This run uses the ASAP7 PDK with modified .lib files. The gates' delay, capacitance and power values were changed, so the results differ from those of the original ASAP7. The other PDK files (.lef, .gds, wire RC) are unchanged.

<file path="src/rtl/serial_add_pkg.sv">
// Shared definitions for the bit-serial adder: FSM state encoding and sizing constants.
package serial_add_pkg;

  localparam int WIDTH_DEF = 8;
  localparam int CNT_W     = $clog2(WIDTH_DEF);

  typedef enum logic [1:0] {
    IDLE  = 2'd0,
    SHIFT = 2'd1,
    DONE  = 2'd2
  } state_t;

endpackage

</file>
<file path="src/rtl/fa_cell.sv">
// One-bit full adder used as the serial adder's arithmetic core.
module fa_cell (
  input  logic a,
  input  logic b,
  input  logic cin,
  output logic s,
  output logic cout
);

  assign s    = a ^ b ^ cin;
  assign cout = (a & b) | (cin & (a ^ b));

endmodule

</file>
<file path="src/rtl/serial_add_ctrl.sv">
// Bit-serial adder: captures A/B/cin on accept, adds one bit per cycle LSB first,
// and publishes {cout,sum} only on entry to DONE.
module serial_add_ctrl
  import serial_add_pkg::*;
#(
  parameter int WIDTH = WIDTH_DEF
) (
  input  logic             clk,
  input  logic             rst,
  input  logic             start,
  input  logic [WIDTH-1:0] a,
  input  logic [WIDTH-1:0] b,
  input  logic             cin,
  output logic             ready,
  output logic             busy,
  output logic             done,
  output logic [WIDTH-1:0] sum,
  output logic             cout
);

  localparam int            CW       = $clog2(WIDTH);
  localparam logic [CW-1:0] CNT_LAST = CW'(WIDTH - 32'sd1);
  localparam logic [CW-1:0] CNT_ONE  = CW'(32'sd1);

  state_t           state_r;
  state_t           state_nxt_s;
  logic [WIDTH-1:0] a_r;
  logic [WIDTH-1:0] b_r;
  logic [WIDTH-2:0] res_r;
  logic [WIDTH-1:0] res_nxt_s;
  logic [WIDTH-1:0] sum_r;
  logic             carry_r;
  logic             cout_r;
  logic [CW-1:0]    cnt_r;
  logic             fa_sum_s;
  logic             fa_carry_s;
  logic             accept_s;
  logic             last_s;

  fa_cell u_fa (
    .a    (a_r[0]),
    .b    (b_r[0]),
    .cin  (carry_r),
    .s    (fa_sum_s),
    .cout (fa_carry_s)
  );

  assign ready    = (state_r == IDLE) || (state_r == DONE);
  assign busy     = (state_r == SHIFT);
  assign done     = (state_r == DONE);
  assign accept_s = ready & start;
  assign last_s   = (cnt_r == CNT_LAST);
  assign sum      = sum_r;
  assign cout     = cout_r;

  // The newest sum bit enters at the MSB so the first (LSB) bit lands at bit 0 after WIDTH shifts.
  assign res_nxt_s = {fa_sum_s, res_r};

  // Next-state decode; start is only honoured while ready.
  always_comb begin
    state_nxt_s = state_r;
    case (state_r)
      IDLE: begin
        if (start) state_nxt_s = SHIFT;
        else       state_nxt_s = IDLE;
      end
      SHIFT: begin
        if (last_s) state_nxt_s = DONE;
        else        state_nxt_s = SHIFT;
      end
      DONE: begin
        if (start) state_nxt_s = SHIFT;
        else       state_nxt_s = IDLE;
      end
      default: state_nxt_s = IDLE;
    endcase
  end

  // State register.
  always_ff @(posedge clk) begin
    if (rst) state_r <= IDLE;
    else     state_r <= state_nxt_s;
  end

  // Operand shifters, running carry, partial result and bit counter.
  always_ff @(posedge clk) begin
    if (rst) begin
      a_r     <= {WIDTH{1'b0}};
      b_r     <= {WIDTH{1'b0}};
      res_r   <= {(WIDTH-1){1'b0}};
      carry_r <= 1'b0;
      cnt_r   <= {CW{1'b0}};
    end else if (accept_s) begin
      a_r     <= a;
      b_r     <= b;
      res_r   <= {(WIDTH-1){1'b0}};
      carry_r <= cin;
      cnt_r   <= {CW{1'b0}};
    end else if (state_r == SHIFT) begin
      a_r     <= {1'b0, a_r[WIDTH-1:1]};
      b_r     <= {1'b0, b_r[WIDTH-1:1]};
      res_r   <= res_nxt_s[WIDTH-1:1];
      carry_r <= fa_carry_s;
      cnt_r   <= cnt_r + CNT_ONE;
    end else begin
      a_r     <= a_r;
      b_r     <= b_r;
      res_r   <= res_r;
      carry_r <= carry_r;
      cnt_r   <= cnt_r;
    end
  end

  // Visible result: committed only on the final shift so it never shows partial sums.
  always_ff @(posedge clk) begin
    if (rst) begin
      sum_r  <= {WIDTH{1'b0}};
      cout_r <= 1'b0;
    end else if ((state_r == SHIFT) && last_s) begin
      sum_r  <= res_nxt_s;
      cout_r <= fa_carry_s;
    end else begin
      sum_r  <= sum_r;
      cout_r <= cout_r;
    end
  end

endmodule

</file>
<file path="config.mk">
export PLATFORM = asap7
export DESIGN_NAME = serial_add_ctrl
export DESIGN_NICKNAME = d
export VERILOG_FILES = /design/src/rtl/serial_add_pkg.sv /design/src/rtl/fa_cell.sv /design/src/rtl/serial_add_ctrl.sv
export SDC_FILE = /design/constraint.sdc
export NUM_CORES = 1
export LEC_CHECK = 0
export ABC_CLOCK_PERIOD_IN_PS = 217
export BUFFER_PORTS_ARGS = -buffer_cell BUFx2_ASAP7_75t_R
export CAP_MARGIN = 30
export CORE_ASPECT_RATIO = 0.75
export CORE_MARGIN = 1
export CORE_UTILIZATION = 51
export CORNER = TC
export DETAILED_ROUTE_END_ITERATION = 6
export PLACE_DENSITY = 0.84
export REMOVE_ABC_BUFFERS = 1
export SYNTH_ARGS = -nofsm -noshare
export SYNTH_HDL_FRONTEND = slang
export SYNTH_SLANG_ARGS = --single-unit
export TC_NLDM_LIB_FILES = /design/modified/asap7sc7p5t_AO_RVT_TT_nldm_211120.lib /design/modified/asap7sc7p5t_INVBUF_RVT_TT_nldm_220122.lib /design/modified/asap7sc7p5t_OA_RVT_TT_nldm_211120.lib /design/modified/asap7sc7p5t_SIMPLE_RVT_TT_nldm_211120.lib /design/modified/asap7sc7p5t_SEQ_RVT_TT_nldm_220123.lib
</file>
<file path="constraint.sdc">
# times in ps, capacitances in fF
create_clock -name clk -period 217 [get_ports clk]
set_input_delay 32.55 -clock clk [delete_from_list [all_inputs] [get_ports clk]]
set_output_delay 32.55 -clock clk [all_outputs]
set_load 2 [all_outputs]
</file>
<file path="asap7_excerpts/config.mk">
# Some lines of asap7/config.mk
# The design's config.mk overrides what is set with ?=.
export DONT_USE_CELLS          = *x1p*_ASAP7* *xp*_ASAP7*
export DONT_USE_CELLS          += SDF* ICG*
export PLACE_DENSITY ?= 0.60
export MIN_ROUTING_LAYER       ?= M2
export MIN_CLK_ROUTING_LAYER   ?= M4
export MAX_ROUTING_LAYER       ?= M7
</file>
<file path="asap7_excerpts/tech.lef">
# Some lines of asap7/lef/asap7_tech_1x_201209.lef
LAYER M1
  TYPE ROUTING ;
  DIRECTION VERTICAL ;
  PITCH 0.036 ;
  WIDTH 0.018 ;
END M1
LAYER M2
  TYPE ROUTING ;
  DIRECTION HORIZONTAL ;
  WIDTH 0.018 ;
  PITCH 0.045 0.036 ;
END M2
LAYER M3
  TYPE ROUTING ;
  DIRECTION VERTICAL ;
  PITCH 0.036 ;
  WIDTH 0.018 ;
END M3
LAYER M4
  TYPE ROUTING ;
  DIRECTION HORIZONTAL ;
  PITCH 0.048 ;
  WIDTH 0.024 ;
END M4
LAYER M5
  TYPE ROUTING ;
  DIRECTION VERTICAL ;
  PITCH 0.048 ;
  WIDTH 0.024 ;
END M5
LAYER M6
  TYPE ROUTING ;
  DIRECTION HORIZONTAL ;
  PITCH 0.064 ;
  WIDTH 0.032 ;
END M6
LAYER M7
  TYPE ROUTING ;
  DIRECTION VERTICAL ;
  PITCH 0.064 ;
  WIDTH 0.032 ;
  TYPE ROUTING ;
  DIRECTION VERTICAL ;
END M7
# Some lines of asap7/lef/asap7sc7p5t_28_R_1x_220121a.lef
SITE asap7sc7p5t
  CLASS CORE ;
  SIZE 0.054 BY 0.270 ;
END asap7sc7p5t
</file>
<file path="asap7_excerpts/setRC.tcl">
# Some lines of asap7/setRC.tcl
# kohm/um and fF/um, for estimates until the routed wires are extracted.
set_layer_rc -layer M2 -resistance 4.62311E-02 -capacitance 1.84542E-01
set_layer_rc -layer M3 -resistance 3.63251E-02 -capacitance 1.53955E-01
set_layer_rc -layer M4 -resistance 2.03083E-02 -capacitance 1.89434E-01
set_layer_rc -layer M5 -resistance 1.93005E-02 -capacitance 1.71593E-01
set_layer_rc -layer M6 -resistance 1.18619E-02 -capacitance 1.76146E-01
set_layer_rc -layer M7 -resistance 1.25311E-02 -capacitance 1.47030E-01
set_wire_rc -signal -resistance 3.23151E-02 -capacitance 1.73323E-01
set_wire_rc -clock -resistance 5.13971E-02 -capacitance 1.44549E-01
</file>
<file path="asap7_excerpts/modified/cells.lib">
/* modified .lib (not the original values) */
/* Excerpt of the modified library that the flow read. It holds, for a selection of cell families,
   the type with the most total area after synthesis. Some cells of the worst setup path after
   layout are included. Some of that path's arcs have their delay table, with only the index points
   near the path's slews and loads. The other tables are samples, cut to their first index points.
   All files have the units and conditions of the first. Other cells, attributes and tables are
   omitted. */
/* /design/modified/asap7sc7p5t_AO_RVT_TT_nldm_211120.lib (modified) */
library (asap7sc7p5t_AO_RVT_TT_nldm_211120) {
  delay_model : table_lookup;
  capacitive_load_unit (1,ff);
  leakage_power_unit : "1pW";
  time_unit : "1ps";
  voltage_unit : "1V";
  nom_voltage : 0.7;
  lu_table_template (delay_template_7x7_x1) {
    variable_1 : input_net_transition;
    variable_2 : total_output_net_capacitance;
  }
  power_lut_template (power_template_7x7_x1) {
    variable_1 : input_transition_time;
    variable_2 : total_output_net_capacitance;
  }
  cell (AOI211x1_ASAP7_75t_R) {
    area : 0.17496;
    leakage_power () {
      value : 149.182;
    }
    pin (Y) {
      direction : output;
      function : "(!A1 * !B * !C) + (!A2 * !B * !C)";
      max_capacitance : 46.08;
      timing () {
        related_pin : "A1";
        timing_sense : negative_unate;
        timing_type : combinational;
        cell_rise (delay_template_7x7_x1) {
          index_1 ("5, 10, 20");
          index_2 ("0.72, 1.44");
          values ( \
            "12.6208, 16.6073", \
            "13.8587, 17.8559", \
            "15.9176, 19.9633" \
          );
        }
      }
      internal_power () {
        related_pin : "C";
        when : "(!A1 * !A2 * !B)";
        rise_power (power_template_7x7_x1) {
          index_1 ("5, 10, 20");
          index_2 ("0.72, 1.44");
          values ( \
            "0.298406, 0.302322", \
            "0.291108, 0.294887", \
            "0.285067, 0.289143" \
          );
        }
      }
    }
    pin (A1) {
      direction : input;
      capacitance : 0.632441;
    }
    pin (A2) {
      direction : input;
      capacitance : 0.696895;
    }
    pin (B) {
      direction : input;
      capacitance : 0.678117;
    }
    pin (C) {
      direction : input;
      capacitance : 0.742426;
    }
  }
}
/* /design/modified/asap7sc7p5t_INVBUF_RVT_TT_nldm_220122.lib (modified) */
library (asap7sc7p5t_INVBUF_RVT_TT_nldm_211120) {
  lu_table_template (delay_template_7x7_x1) {
    variable_1 : input_net_transition;
    variable_2 : total_output_net_capacitance;
  }
  power_lut_template (power_template_7x7_x1) {
    variable_1 : input_transition_time;
    variable_2 : total_output_net_capacitance;
  }
  cell (BUFx12f_ASAP7_75t_R) {
    area : 0.26244;
    pin (Y) {
      direction : output;
      function : "A";
      max_capacitance : 368.64;
      timing () {
        related_pin : "A";
        timing_sense : positive_unate;
        timing_type : combinational;
        cell_fall (delay_template_7x7_x1) {
          index_1 ("10, 20, 40");
          index_2 ("5.76, 11.52");
          values ( \
            "18.1214, 20.4883", \
            "21.6225, 23.9807", \
            "27.5888, 30.0249" \
          );
        }
      }
    }
    pin (A) {
      direction : input;
      capacitance : 2.08516;
    }
  }
  cell (BUFx2_ASAP7_75t_R) {
    area : 0.0729;
    leakage_power () {
      value : 259.209;
    }
    pin (Y) {
      direction : output;
      function : "A";
      max_capacitance : 92.16;
      internal_power () {
        related_pin : "A";
        rise_power (power_template_7x7_x1) {
          index_1 ("5, 10");
          index_2 ("1.44, 2.88, 5.76");
          values ( \
            "0.173793, 0.182104, 0.189609", \
            "0.170148, 0.177769, 0.186268" \
          );
        }
      }
    }
    pin (A) {
      direction : input;
      capacitance : 0.475508;
    }
  }
  cell (BUFx6f_ASAP7_75t_R) {
    area : 0.1458;
    pin (Y) {
      direction : output;
      function : "A";
      max_capacitance : 184.32;
      timing () {
        related_pin : "A";
        timing_sense : positive_unate;
        timing_type : combinational;
        cell_fall (delay_template_7x7_x1) {
          index_1 ("5, 10, 20, 40, 80");
          index_2 ("2.88, 5.76, 11.52");
          values ( \
            "15.8558, 18.1043, 21.8641", \
            "17.6858, 19.9362, 23.7036", \
            "21.2604, 23.4789, 27.2467", \
            "27.2737, 29.6023, 33.501", \
            "35.5785, 38.1133, 42.1747" \
          );
        }
      }
    }
    pin (A) {
      direction : input;
      capacitance : 1.07055;
    }
  }
  cell (INVx1_ASAP7_75t_R) {
    area : 0.04374;
    leakage_power () {
      value : 66.5064;
    }
    pin (Y) {
      direction : output;
      function : "!A";
      max_capacitance : 46.08;
      timing () {
        related_pin : "A";
        timing_sense : negative_unate;
        timing_type : combinational;
        cell_rise (delay_template_7x7_x1) {
          index_1 ("5, 10");
          index_2 ("0.72, 1.44");
          values ( \
            "7.80508, 11.1206", \
            "9.83028, 13.126" \
          );
        }
      }
    }
    pin (A) {
      direction : input;
      capacitance : 0.588932;
    }
  }
}
/* /design/modified/asap7sc7p5t_OA_RVT_TT_nldm_211120.lib (modified) */
library (asap7sc7p5t_OA_RVT_TT_nldm_211120) {
  lu_table_template (delay_template_7x7_x1) {
    variable_1 : input_net_transition;
    variable_2 : total_output_net_capacitance;
  }
  cell (OA211x2_ASAP7_75t_R) {
    area : 0.11664;
    leakage_power () {
      value : 370.764;
    }
    pin (Y) {
      direction : output;
      function : "(A1 * B * C) + (A2 * B * C)";
      max_capacitance : 92.16;
      timing () {
        related_pin : "A1";
        timing_sense : positive_unate;
        timing_type : combinational;
        cell_rise (delay_template_7x7_x1) {
          index_1 ("5, 10, 20");
          index_2 ("1.44, 2.88, 5.76");
          values ( \
            "26.0492, 30.1948, 37.1163", \
            "27.4444, 31.5952, 38.5085", \
            "30.5091, 34.6449, 41.5378" \
          );
        }
      }
    }
    pin (A1) {
      direction : input;
      capacitance : 0.351426;
    }
    pin (A2) {
      direction : input;
      capacitance : 0.372174;
    }
    pin (B) {
      direction : input;
      capacitance : 0.283545;
    }
    pin (C) {
      direction : input;
      capacitance : 0.291207;
    }
  }
}
/* /design/modified/asap7sc7p5t_SIMPLE_RVT_TT_nldm_211120.lib (modified) */
library (asap7sc7p5t_SIMPLE_RVT_TT_nldm_211120) {
  lu_table_template (delay_template_7x7_x1) {
    variable_1 : input_net_transition;
    variable_2 : total_output_net_capacitance;
  }
  cell (AND2x4_ASAP7_75t_R) {
    area : 0.1458;
    pin (Y) {
      direction : output;
      function : "(A * B)";
      max_capacitance : 184.32;
      timing () {
        related_pin : "B";
        timing_sense : positive_unate;
        timing_type : combinational;
        cell_fall (delay_template_7x7_x1) {
          index_1 ("5, 10, 20");
          index_2 ("2.88, 5.76");
          values ( \
            "25.8258, 30.101", \
            "28.1339, 32.4561", \
            "33.2553, 37.5682" \
          );
        }
      }
    }
    pin (A) {
      direction : input;
      capacitance : 1.03305;
    }
    pin (B) {
      direction : input;
      capacitance : 0.996281;
    }
  }
  cell (AND4x1_ASAP7_75t_R) {
    area : 0.10206;
    leakage_power () {
      value : 179.649;
    }
    pin (Y) {
      direction : output;
      function : "(A * B * C * D)";
      max_capacitance : 46.08;
    }
    pin (A) {
      direction : input;
      capacitance : 0.600566;
    }
    pin (B) {
      direction : input;
      capacitance : 0.558046;
    }
    pin (C) {
      direction : input;
      capacitance : 0.554797;
    }
    pin (D) {
      direction : input;
      capacitance : 0.573457;
    }
  }
  cell (FAx1_ASAP7_75t_R) {
    area : 0.20412;
    leakage_power () {
      value : 384.062;
    }
    pin (CON) {
      direction : output;
      function : "(!A * !B) + (!A * !CI) + (!B * !CI)";
      max_capacitance : 46.08;
      timing () {
        related_pin : "A";
        timing_sense : negative_unate;
        timing_type : combinational;
        cell_rise (delay_template_7x7_x1) {
          index_1 ("5, 10, 20");
          index_2 ("0.72, 1.44");
          values ( \
            "16.5149, 21.3595", \
            "17.8905, 22.7814", \
            "20.3521, 25.2368" \
          );
        }
      }
    }
    pin (SN) {
      direction : output;
      function : "(A * B * !CI) + (A * !B * CI) + (!A * B * CI) + (!A * !B * !CI)";
      max_capacitance : 46.08;
    }
    pin (A) {
      direction : input;
      capacitance : 1.71734;
    }
    pin (B) {
      direction : input;
      capacitance : 1.87691;
    }
    pin (CI) {
      direction : input;
      capacitance : 1.40479;
    }
  }
  cell (NAND2x1_ASAP7_75t_R) {
    area : 0.08748;
    leakage_power () {
      value : 128.642;
    }
    pin (Y) {
      direction : output;
      function : "(!A) + (!B)";
      max_capacitance : 46.08;
      timing () {
        related_pin : "A";
        timing_sense : negative_unate;
        timing_type : combinational;
        cell_rise (delay_template_7x7_x1) {
          index_1 ("5, 10");
          index_2 ("0.72, 1.44, 2.88");
          values ( \
            "11.9337, 15.3425, 21.9912", \
            "13.9064, 17.4271, 24.0536" \
          );
        }
      }
    }
    pin (A) {
      direction : input;
      capacitance : 1.0892;
    }
    pin (B) {
      direction : input;
      capacitance : 1.08936;
    }
  }
  cell (NOR2x1_ASAP7_75t_R) {
    area : 0.08748;
    leakage_power () {
      value : 166.587;
    }
    pin (Y) {
      direction : output;
      function : "(!A * !B)";
      max_capacitance : 46.08;
      timing () {
        related_pin : "A";
        timing_sense : negative_unate;
        timing_type : combinational;
        cell_rise (delay_template_7x7_x1) {
          index_1 ("5, 10");
          index_2 ("0.72, 1.44");
          values ( \
            "10.0658, 13.1087", \
            "11.6966, 14.7635" \
          );
        }
      }
    }
    pin (A) {
      direction : input;
      capacitance : 0.901224;
    }
    pin (B) {
      direction : input;
      capacitance : 0.915462;
    }
  }
  cell (OR3x1_ASAP7_75t_R) {
    area : 0.08748;
    leakage_power () {
      value : 200.537;
    }
    pin (Y) {
      direction : output;
      function : "(A) + (B) + (C)";
      max_capacitance : 46.08;
      timing () {
        related_pin : "A";
        timing_sense : positive_unate;
        timing_type : combinational;
        cell_rise (delay_template_7x7_x1) {
          index_1 ("5, 10");
          index_2 ("0.72, 1.44, 2.88");
          values ( \
            "12.6395, 15.5467, 21.0717", \
            "14.2314, 17.1332, 22.6668" \
          );
        }
      }
    }
    pin (A) {
      direction : input;
      capacitance : 0.65066;
    }
    pin (B) {
      direction : input;
      capacitance : 0.608368;
    }
    pin (C) {
      direction : input;
      capacitance : 0.608683;
    }
  }
}
/* /design/modified/asap7sc7p5t_SEQ_RVT_TT_nldm_220123.lib (modified) */
library (asap7sc7p5t_SEQ_RVT_TT_nldm_220123) {
  lu_table_template (delay_template_7x7) {
    variable_1 : input_net_transition;
    variable_2 : total_output_net_capacitance;
  }
  power_lut_template (passive_power_template_7x1) {
    variable_1 : input_transition_time;
  }
  cell (DFFHQNx1_ASAP7_75t_R) {
    area : 0.2916;
    leakage_power () {
      value : 510.016;
    }
    pin (QN) {
      direction : output;
      function : "IQN";
      max_capacitance : 46.08;
      timing () {
        related_pin : "CLK";
        timing_sense : non_unate;
        timing_type : rising_edge;
        cell_fall (delay_template_7x7) {
          index_1 ("20, 40");
          index_2 ("2.88, 5.76, 11.52");
          values ( \
            "79.9429, 95.4801, 121.272", \
            "86.9776, 102.517, 128.329" \
          );
        }
      }
    }
    pin (CLK) {
      direction : input;
      capacitance : 0.408273;
      internal_power () {
        when : "(!D * !QN)";
        fall_power (passive_power_template_7x1) {
          index_1 ("5, 10, 20");
          values ( \
            "0.436116, 0.433508, 0.429025" \
          );
        }
      }
    }
    pin (D) {
      direction : input;
      capacitance : 0.480587;
    }
    ff (IQN,IQNN) {
      clocked_on : "CLK";
      next_state : "!D";
    }
  }
}
</file>
# results with the modified .lib
# [Word level (Yosys, flattened, before mapping)]
# Cells that the tools add are included.
[word_totals] inputBits=20 regBits=38
[op_classes] n_bitwise=6 n_eq_ne=3 add_sub_neg=1 reduce_logical=6 mux=9
[ops] cell="$mux W8" count=4
[ops] cell="$pmux W2 S2" count=1
[ops] cell="$reduce_or A2 Y1" count=2
[ops] cell="$add A3 B1 Y3 const B" count=1
[ops] cell="$and A1 B1 Y1" count=3
[ops] cell="$eq A3 B3 Y1 const B" count=1
[ops] cell="$mux W1" count=3
[ops] cell="$eq A2 B1 Y1 const B" count=1
[ops] cell="$eq A2 B2 Y1 const B" count=1
[ops] cell="$logic_not A2 Y1" count=1
[ops] cell="$mux W2" count=1
[ops] cell="$reduce_bool A2 Y1" count=1
[ops] cell="$xor A1 B1 Y1" count=2
[ops] cell="$logic_and A1 B1 Y1" count=1
[ops] cell="$logic_or A1 B1 Y1" count=1
[ops] cell="$or A1 B1 Y1" count=1

# [Logic depth before layout (Yosys ltp)]
[depth] depth_word=5 depth_mapped=6 ltp_nobuf=5

# [Modules after synthesis]
# A second synthesis with hierarchy kept.
[hier_totals] hier_cells=230 hier_area_um2=28.985
[modules_own_cells] mod="serial_add_ctrl" area_each_um2=28.635 instances=1 cells_each=227
[modules_own_cells] mod="fa_cell" area_each_um2=0.350 instances=1 cells_each=3

# [Worst setup path after synthesis]
# No wires, ideal clock.
[synth_path] path_kind="register to register" startpoint="register state_r[0]" endpoint="register cnt_r[0]" arrival_ps=223.8 setup_time_ps=26.2 path_stages_with_launch=4 setup_slack_ps=-33.0 path_cell_list="DFFHQNx1 NAND2x2 AND2x2 AND3x1"
[synth_via] elab_chain_len=4 word_cells_on_any_way=6 cone_classes="eq/ne (2); bitwise (1); reduce/logical (3)"
[synth_rtl] item="start: declaration" line_no="serial_add_ctrl.sv:25" source="state_t state_r;"
[synth_rtl] item="start signal: assignment" line_no="serial_add_ctrl.sv:82" source="else state_r <= state_nxt_s;"
[synth_rtl] item="$eq A2 B2 Y1 / $logic_not A2 Y1 (equally long branches)" line_no="serial_add_ctrl.sv:48" source="assign ready = (state_r == IDLE) || (state_r == DONE);"
[synth_rtl] item="$logic_or A1 B1 Y1" line_no="serial_add_ctrl.sv:48"
[synth_rtl] item="$and A1 B1 Y1" line_no="serial_add_ctrl.sv:51" source="assign accept_s = ready & start;"
[synth_rtl] item="$reduce_or A2 Y1 (no source line)"
[synth_rtl] item="end signal: assignment" line_no="serial_add_ctrl.sv:92" source="cnt_r <= {CW{1'b0}};"
[synth_rtl] item="end signal: assignment" line_no="serial_add_ctrl.sv:98" source="cnt_r <= {CW{1'b0}};"
[synth_rtl] item="end signal: assignment" line_no="serial_add_ctrl.sv:104" source="cnt_r <= cnt_r + CNT_ONE;"
[synth_rtl] item="end: declaration" line_no="serial_add_ctrl.sv:34" source="logic [CW-1:0] cnt_r;"
# Several ways; a longest one is shown, not always the timed one.
# A chain may end at the register's enable or synchronous reset.

# [Worst setup path in the final report]
[layout_path] startpoint="register state_r[0]" endpoint="output done"
[layout_via] elab_chain_len=1
[layout_rtl] item="$eq A2 B2 Y1" line_no="serial_add_ctrl.sv:50" source="assign done = (state_r == DONE);"
[layout_rtl] item="end: declaration" line_no="serial_add_ctrl.sv:16" source="output logic done,"
# Every way passes these cells.

# [The excerpt's cells in the synthesized netlist]
[synth_cell_usage] cell="DFFHQNx1" count=38 area_um2=11.081
[synth_cell_usage] cell="AOI211x1" count=23 area_um2=4.024
[synth_cell_usage] cell="BUFx2" count=21 area_um2=1.531
[synth_cell_usage] cell="INVx1" count=29 area_um2=1.268
[synth_cell_usage] cell="AND4x1" count=9 area_um2=0.919
[synth_cell_usage] cell="OR3x1" count=8 area_um2=0.700
[synth_cell_usage] cell="OA211x2" count=5 area_um2=0.583
[synth_cell_usage] cell="NAND2x1" count=3 area_um2=0.262
[synth_cell_usage] cell="FAx1" count=1 area_um2=0.204
[synth_cell_usage] cell="NOR2x1" count=2 area_um2=0.175
[synth_cell_usage] cell="BUFx6f" count=1 area_um2=0.146
[synth_cell_usage] cell="other types (16)" count=61 area_um2=6.328
[synth_cell_usage] cell="total" count=201 area_um2=27.221

# [Slew, load and delay along the final worst setup path]
# Loads are pin plus wire capacitance. Wire resistance can move a delay away from a plain table lookup.
[layout_path_start] path_kind="register to output" launch_clk_at_ps=51.0
[layout_path_arcs] cell="DFFHQNx1" arc="CLK->QN" edges="rise->fall" input_wire_delay_ps=0.0 in_slew_ps=33.9 output_load_fF=3.33 cell_delay_ps=87.1
[layout_path_arcs] cell="BUFx6f" arc="A->Y" edges="fall->fall" input_wire_delay_ps=0.3 in_slew_ps=48.2 output_load_fF=3.16 cell_delay_ps=29.0
[layout_path_arcs] cell="BUFx12f" arc="A->Y" edges="fall->fall" input_wire_delay_ps=0.6 in_slew_ps=10.2 output_load_fF=1.86 cell_delay_ps=16.6
[layout_path_arcs] cell="AND2x4" arc="B->Y" edges="fall->fall" input_wire_delay_ps=0.1 in_slew_ps=6.0 output_load_fF=1.14 cell_delay_ps=23.7
[layout_path_arcs] cell="BUFx6f" arc="A->Y" edges="fall->fall" input_wire_delay_ps=0.1 in_slew_ps=9.6 output_load_fF=2.15 cell_delay_ps=16.9
[layout_path_end] arrival_ps=225.7 required_time_ps=184.4 setup_slack_ps=-41.2

# results with the modified .lib
==> summary.md <==
| Metric | Value |
|---|---|
| Outcome | finished with violations |
| Failing checks | setup timing |
| RSZ-0062 raised after global routing | yes |
| Multi-input logic area | ~13 um2 |
| Crit start category | flop |
| Syn avg cell area | ~0.14 um2 |
| CTS sink cnt | 38 |
| Global-route wire length before repair | 830 um |
| M3 wire len | 240 um |
| IO Port Bufs | 31 |
| Power Dens Cells | 11990 mW/mm2 |
| Reg power frac | 0.443 |
| Worst hold slack | 3.951 ps |
| Synth unique cells | 27 |
| Most common cell after layout, fill and taps aside | DFFHQNx1 |
| Crit path capture type | output pin |
| Crit-path max FO | 3 |
| Antenna Nets Post-Route | 0 |
| Max-slew violations | 0 |
| Die extent in y | 8.326 um |
| Area growth syn-to-layout | 21.26% |
| Simple-gate share of the synthesized area | 0.1489 |
| Via count | about 2k |
| WP data required | 184 ps |
| Clock Tree Root | BUFx2 |
| XOR/XNOR Fraction of Synth Area | 0 |
| GP Congestion | 0.4768 |
| Die area | ~87 um2 |
| Worst setup margin | -41.23 ps |
| Number of fill cells | 277 |
| Cells after Synth | 201 |
| Post-synthesis sequential area ratio | 0.4071 |
| Overflow after GRT | 0 |
| Synth area leader | DFFHQNx1 |
| Initial cell density of the core | 0.5237 |
| Routed wire per std cell | between 1.5 and 2 um |
| Hold Violations, Final | 0 |
| Synth Register Bits | 38 |
| Worst path arrival time | 226 ps |
| Maximum vdd drop | 5.929 mV |
| Final core occ | 0.6351 |
| P_int | just under 0.3 mW |
| Slew @ Worst Pin | 81.49 ps |
| Antenna cell count | 0 |
| Switch Pwr | 0.1072 mW |
| M4 wire len | 53 um |
| Static Leak | approximately 56 nW |
| Final HPWL DP | 332.9 um |
| Max-cap viol count | 0 |
| WS Path Type | flop to output pin |
| Fmax | 3.873 GHz |
| R2R setup slack | -37 ps |
| DRT Pass-1 Iters | 4 |
| Tightest Hold Check Type | input port to flop |
| Initial detailed-routing violation count | 44 |
| Slew headroom | 0.7453 |
| GR Util All Layers | 0.07362 |
| Largest net degree at the start of global routing | 18 |
| Gate power share | 0.214 |
| Final worst path period need | 258.2 ps |
| Total CTS buffers | 5 |
| H-tree levels | 2 |
| TritonCTS clock tree | done |
| Switching share of power | 0.2710 |
| Synth top area share | 0.4071 |
| Post-Synthesis Cell Area | 27.22 um2 |
| Row count | 23 |
| DRC Markers | 0 |
| Final #Nets | 261 |
| Final period util | 1.190 |
| Vias in the first global route | 1813 |
| Final instance count without filler cells | 287 |
| Boundary Pins | 32 |
| Sequential Area | 11.08 um2 |
| Longest Clk Path Bufs | 2 |
| Reg clk slew, reported paths | 34 ps |
| Largest family of logic cells by synthesized area | compound AO/OA/AOI/OAI gates |
| # setup viols final | 41 |
| Clock power share | 0.343 |
| DP Cell Count | 266 |
| Compound-Gate Fraction of Synth Area | 0.3010 |
| Ys Warns | 1 |
| Placement Setup Slack | -4.432 ps |
| Adder-cell area share of the yosys netlist | 0.007499 |
| Core footprint | 51.98 um2 |
| Vias/cell | a little under 7 |
| Clock latency on the worst-skew pair | 52 ps |
| Largest cells by area after synthesis | DFFHQNx1, AOI211x1, AO32x1 |
| Setup Skew | slightly above 5 ps |
| Most frequent cells in the layout | DFFHQNx1, BUFx2, INVx1 |
| WL final | 511 um |
| Die W | 10.44 um |
| DRT M2 WL | 200 um |
| Share of layout cells above drive strength 1 | 0.3983 |
[final timing paths]
check                           endpoint  cells after the start        from
worst min-delay path              a_r[7]                      2        a[7]
worst min register to register  res_r[0]                      1    res_r[0]
worst max-delay path                done                      4  state_r[0]
worst max register to register  cnt_r[2]                      5  state_r[0]
[sequential cells by signal (all words and copies together), names as in the netlist]
signal,flops
cnt_r,3
sum,8
a_r,8
b_r,8
state_r,2
cout,1
res_r,7
carry_r,1
[repair_timing]
action                                 CTS  global route
cloned                                   1             1
endpoints found under the hold margin    0             1
setup endpoints to repair               25            41
gates resized for setup                 18             1
hold buffers                             0             1
pin swaps                                1             6
setup buffers                            7             3
[metal layers]
metal / vias up / part of all wire / GRT usage
M7: - / 0 / 0
M6: 0 / 0 / 0
M5: 0 / 0.031 / 0.02513
M3: 136 / 0.47 / 0.1415
M1: 777 / - / -
M4: 18 / 0.10 / 0.02273
M2: 1011 / 0.39 / 0.1693
[cells in the mapped netlist (all sizes together)]
cell type and number:
NAND2 4, OR5 1, INV 32, OA31 1
DFFHQN 38, AND2 9, OAI21 2, OA21 5
AND4 9, OR3 8, NOR2 2, AO32 15
AOI21 1, AOI211 23, AO21 6, AND3 9
OA211 5, NOR3 1, BUF 28, AO31 1
FA 1
[worst max-delay path, stage by stage, from the launching register on]
cell	delay, ps
DFFHQNx1	87
BUFx6f	29
BUFx12f	17
AND2x4	24
BUFx6f	17
[stage by stage]
stage                     power (mW)  instance area (um2)  setup TNS, ps
final                         0.3957                33.01          -1055
after global placement        0.2541                30.22        -0.6447
after floorplan               0.2322                24.99          -5763
after detailed placement      0.2551                30.22         -13.07
after global routing          0.4056                33.01          -1353
after CTS                     0.3922                32.53         -836.7
[cell families after synthesis]
group	count (synthesis)
compound gates	59
fa+ha+maj	1
buf+inv	60
flops	38
simple gates	43
[cell type report]
cell class / instances / share of cell area
clock buffer: 7 / 0.02606
clock inverter: 1 / 0.001767
inverter: 32 / 0.04461
multi-input combinational: 104 / 0.3891
sequential: 38 / 0.3357
tap: 46 / 0.04064
timing repair buffer: 59 / 0.1621
[power by group through the flow]
stage	clock network, mW	registers (mW)	logic [mW]
2_1_floorplan	0	0.184	0.0484
3_3_place_gp	0	0.182	0.0723
3_5_place_dp	0	0.182	0.0731
4_1_cts	0.136	0.175	0.0809
5_1_grt	0.141	0.176	0.0888
6_report	0.136	0.175	0.0847
(Power assumes the default switching activity.)
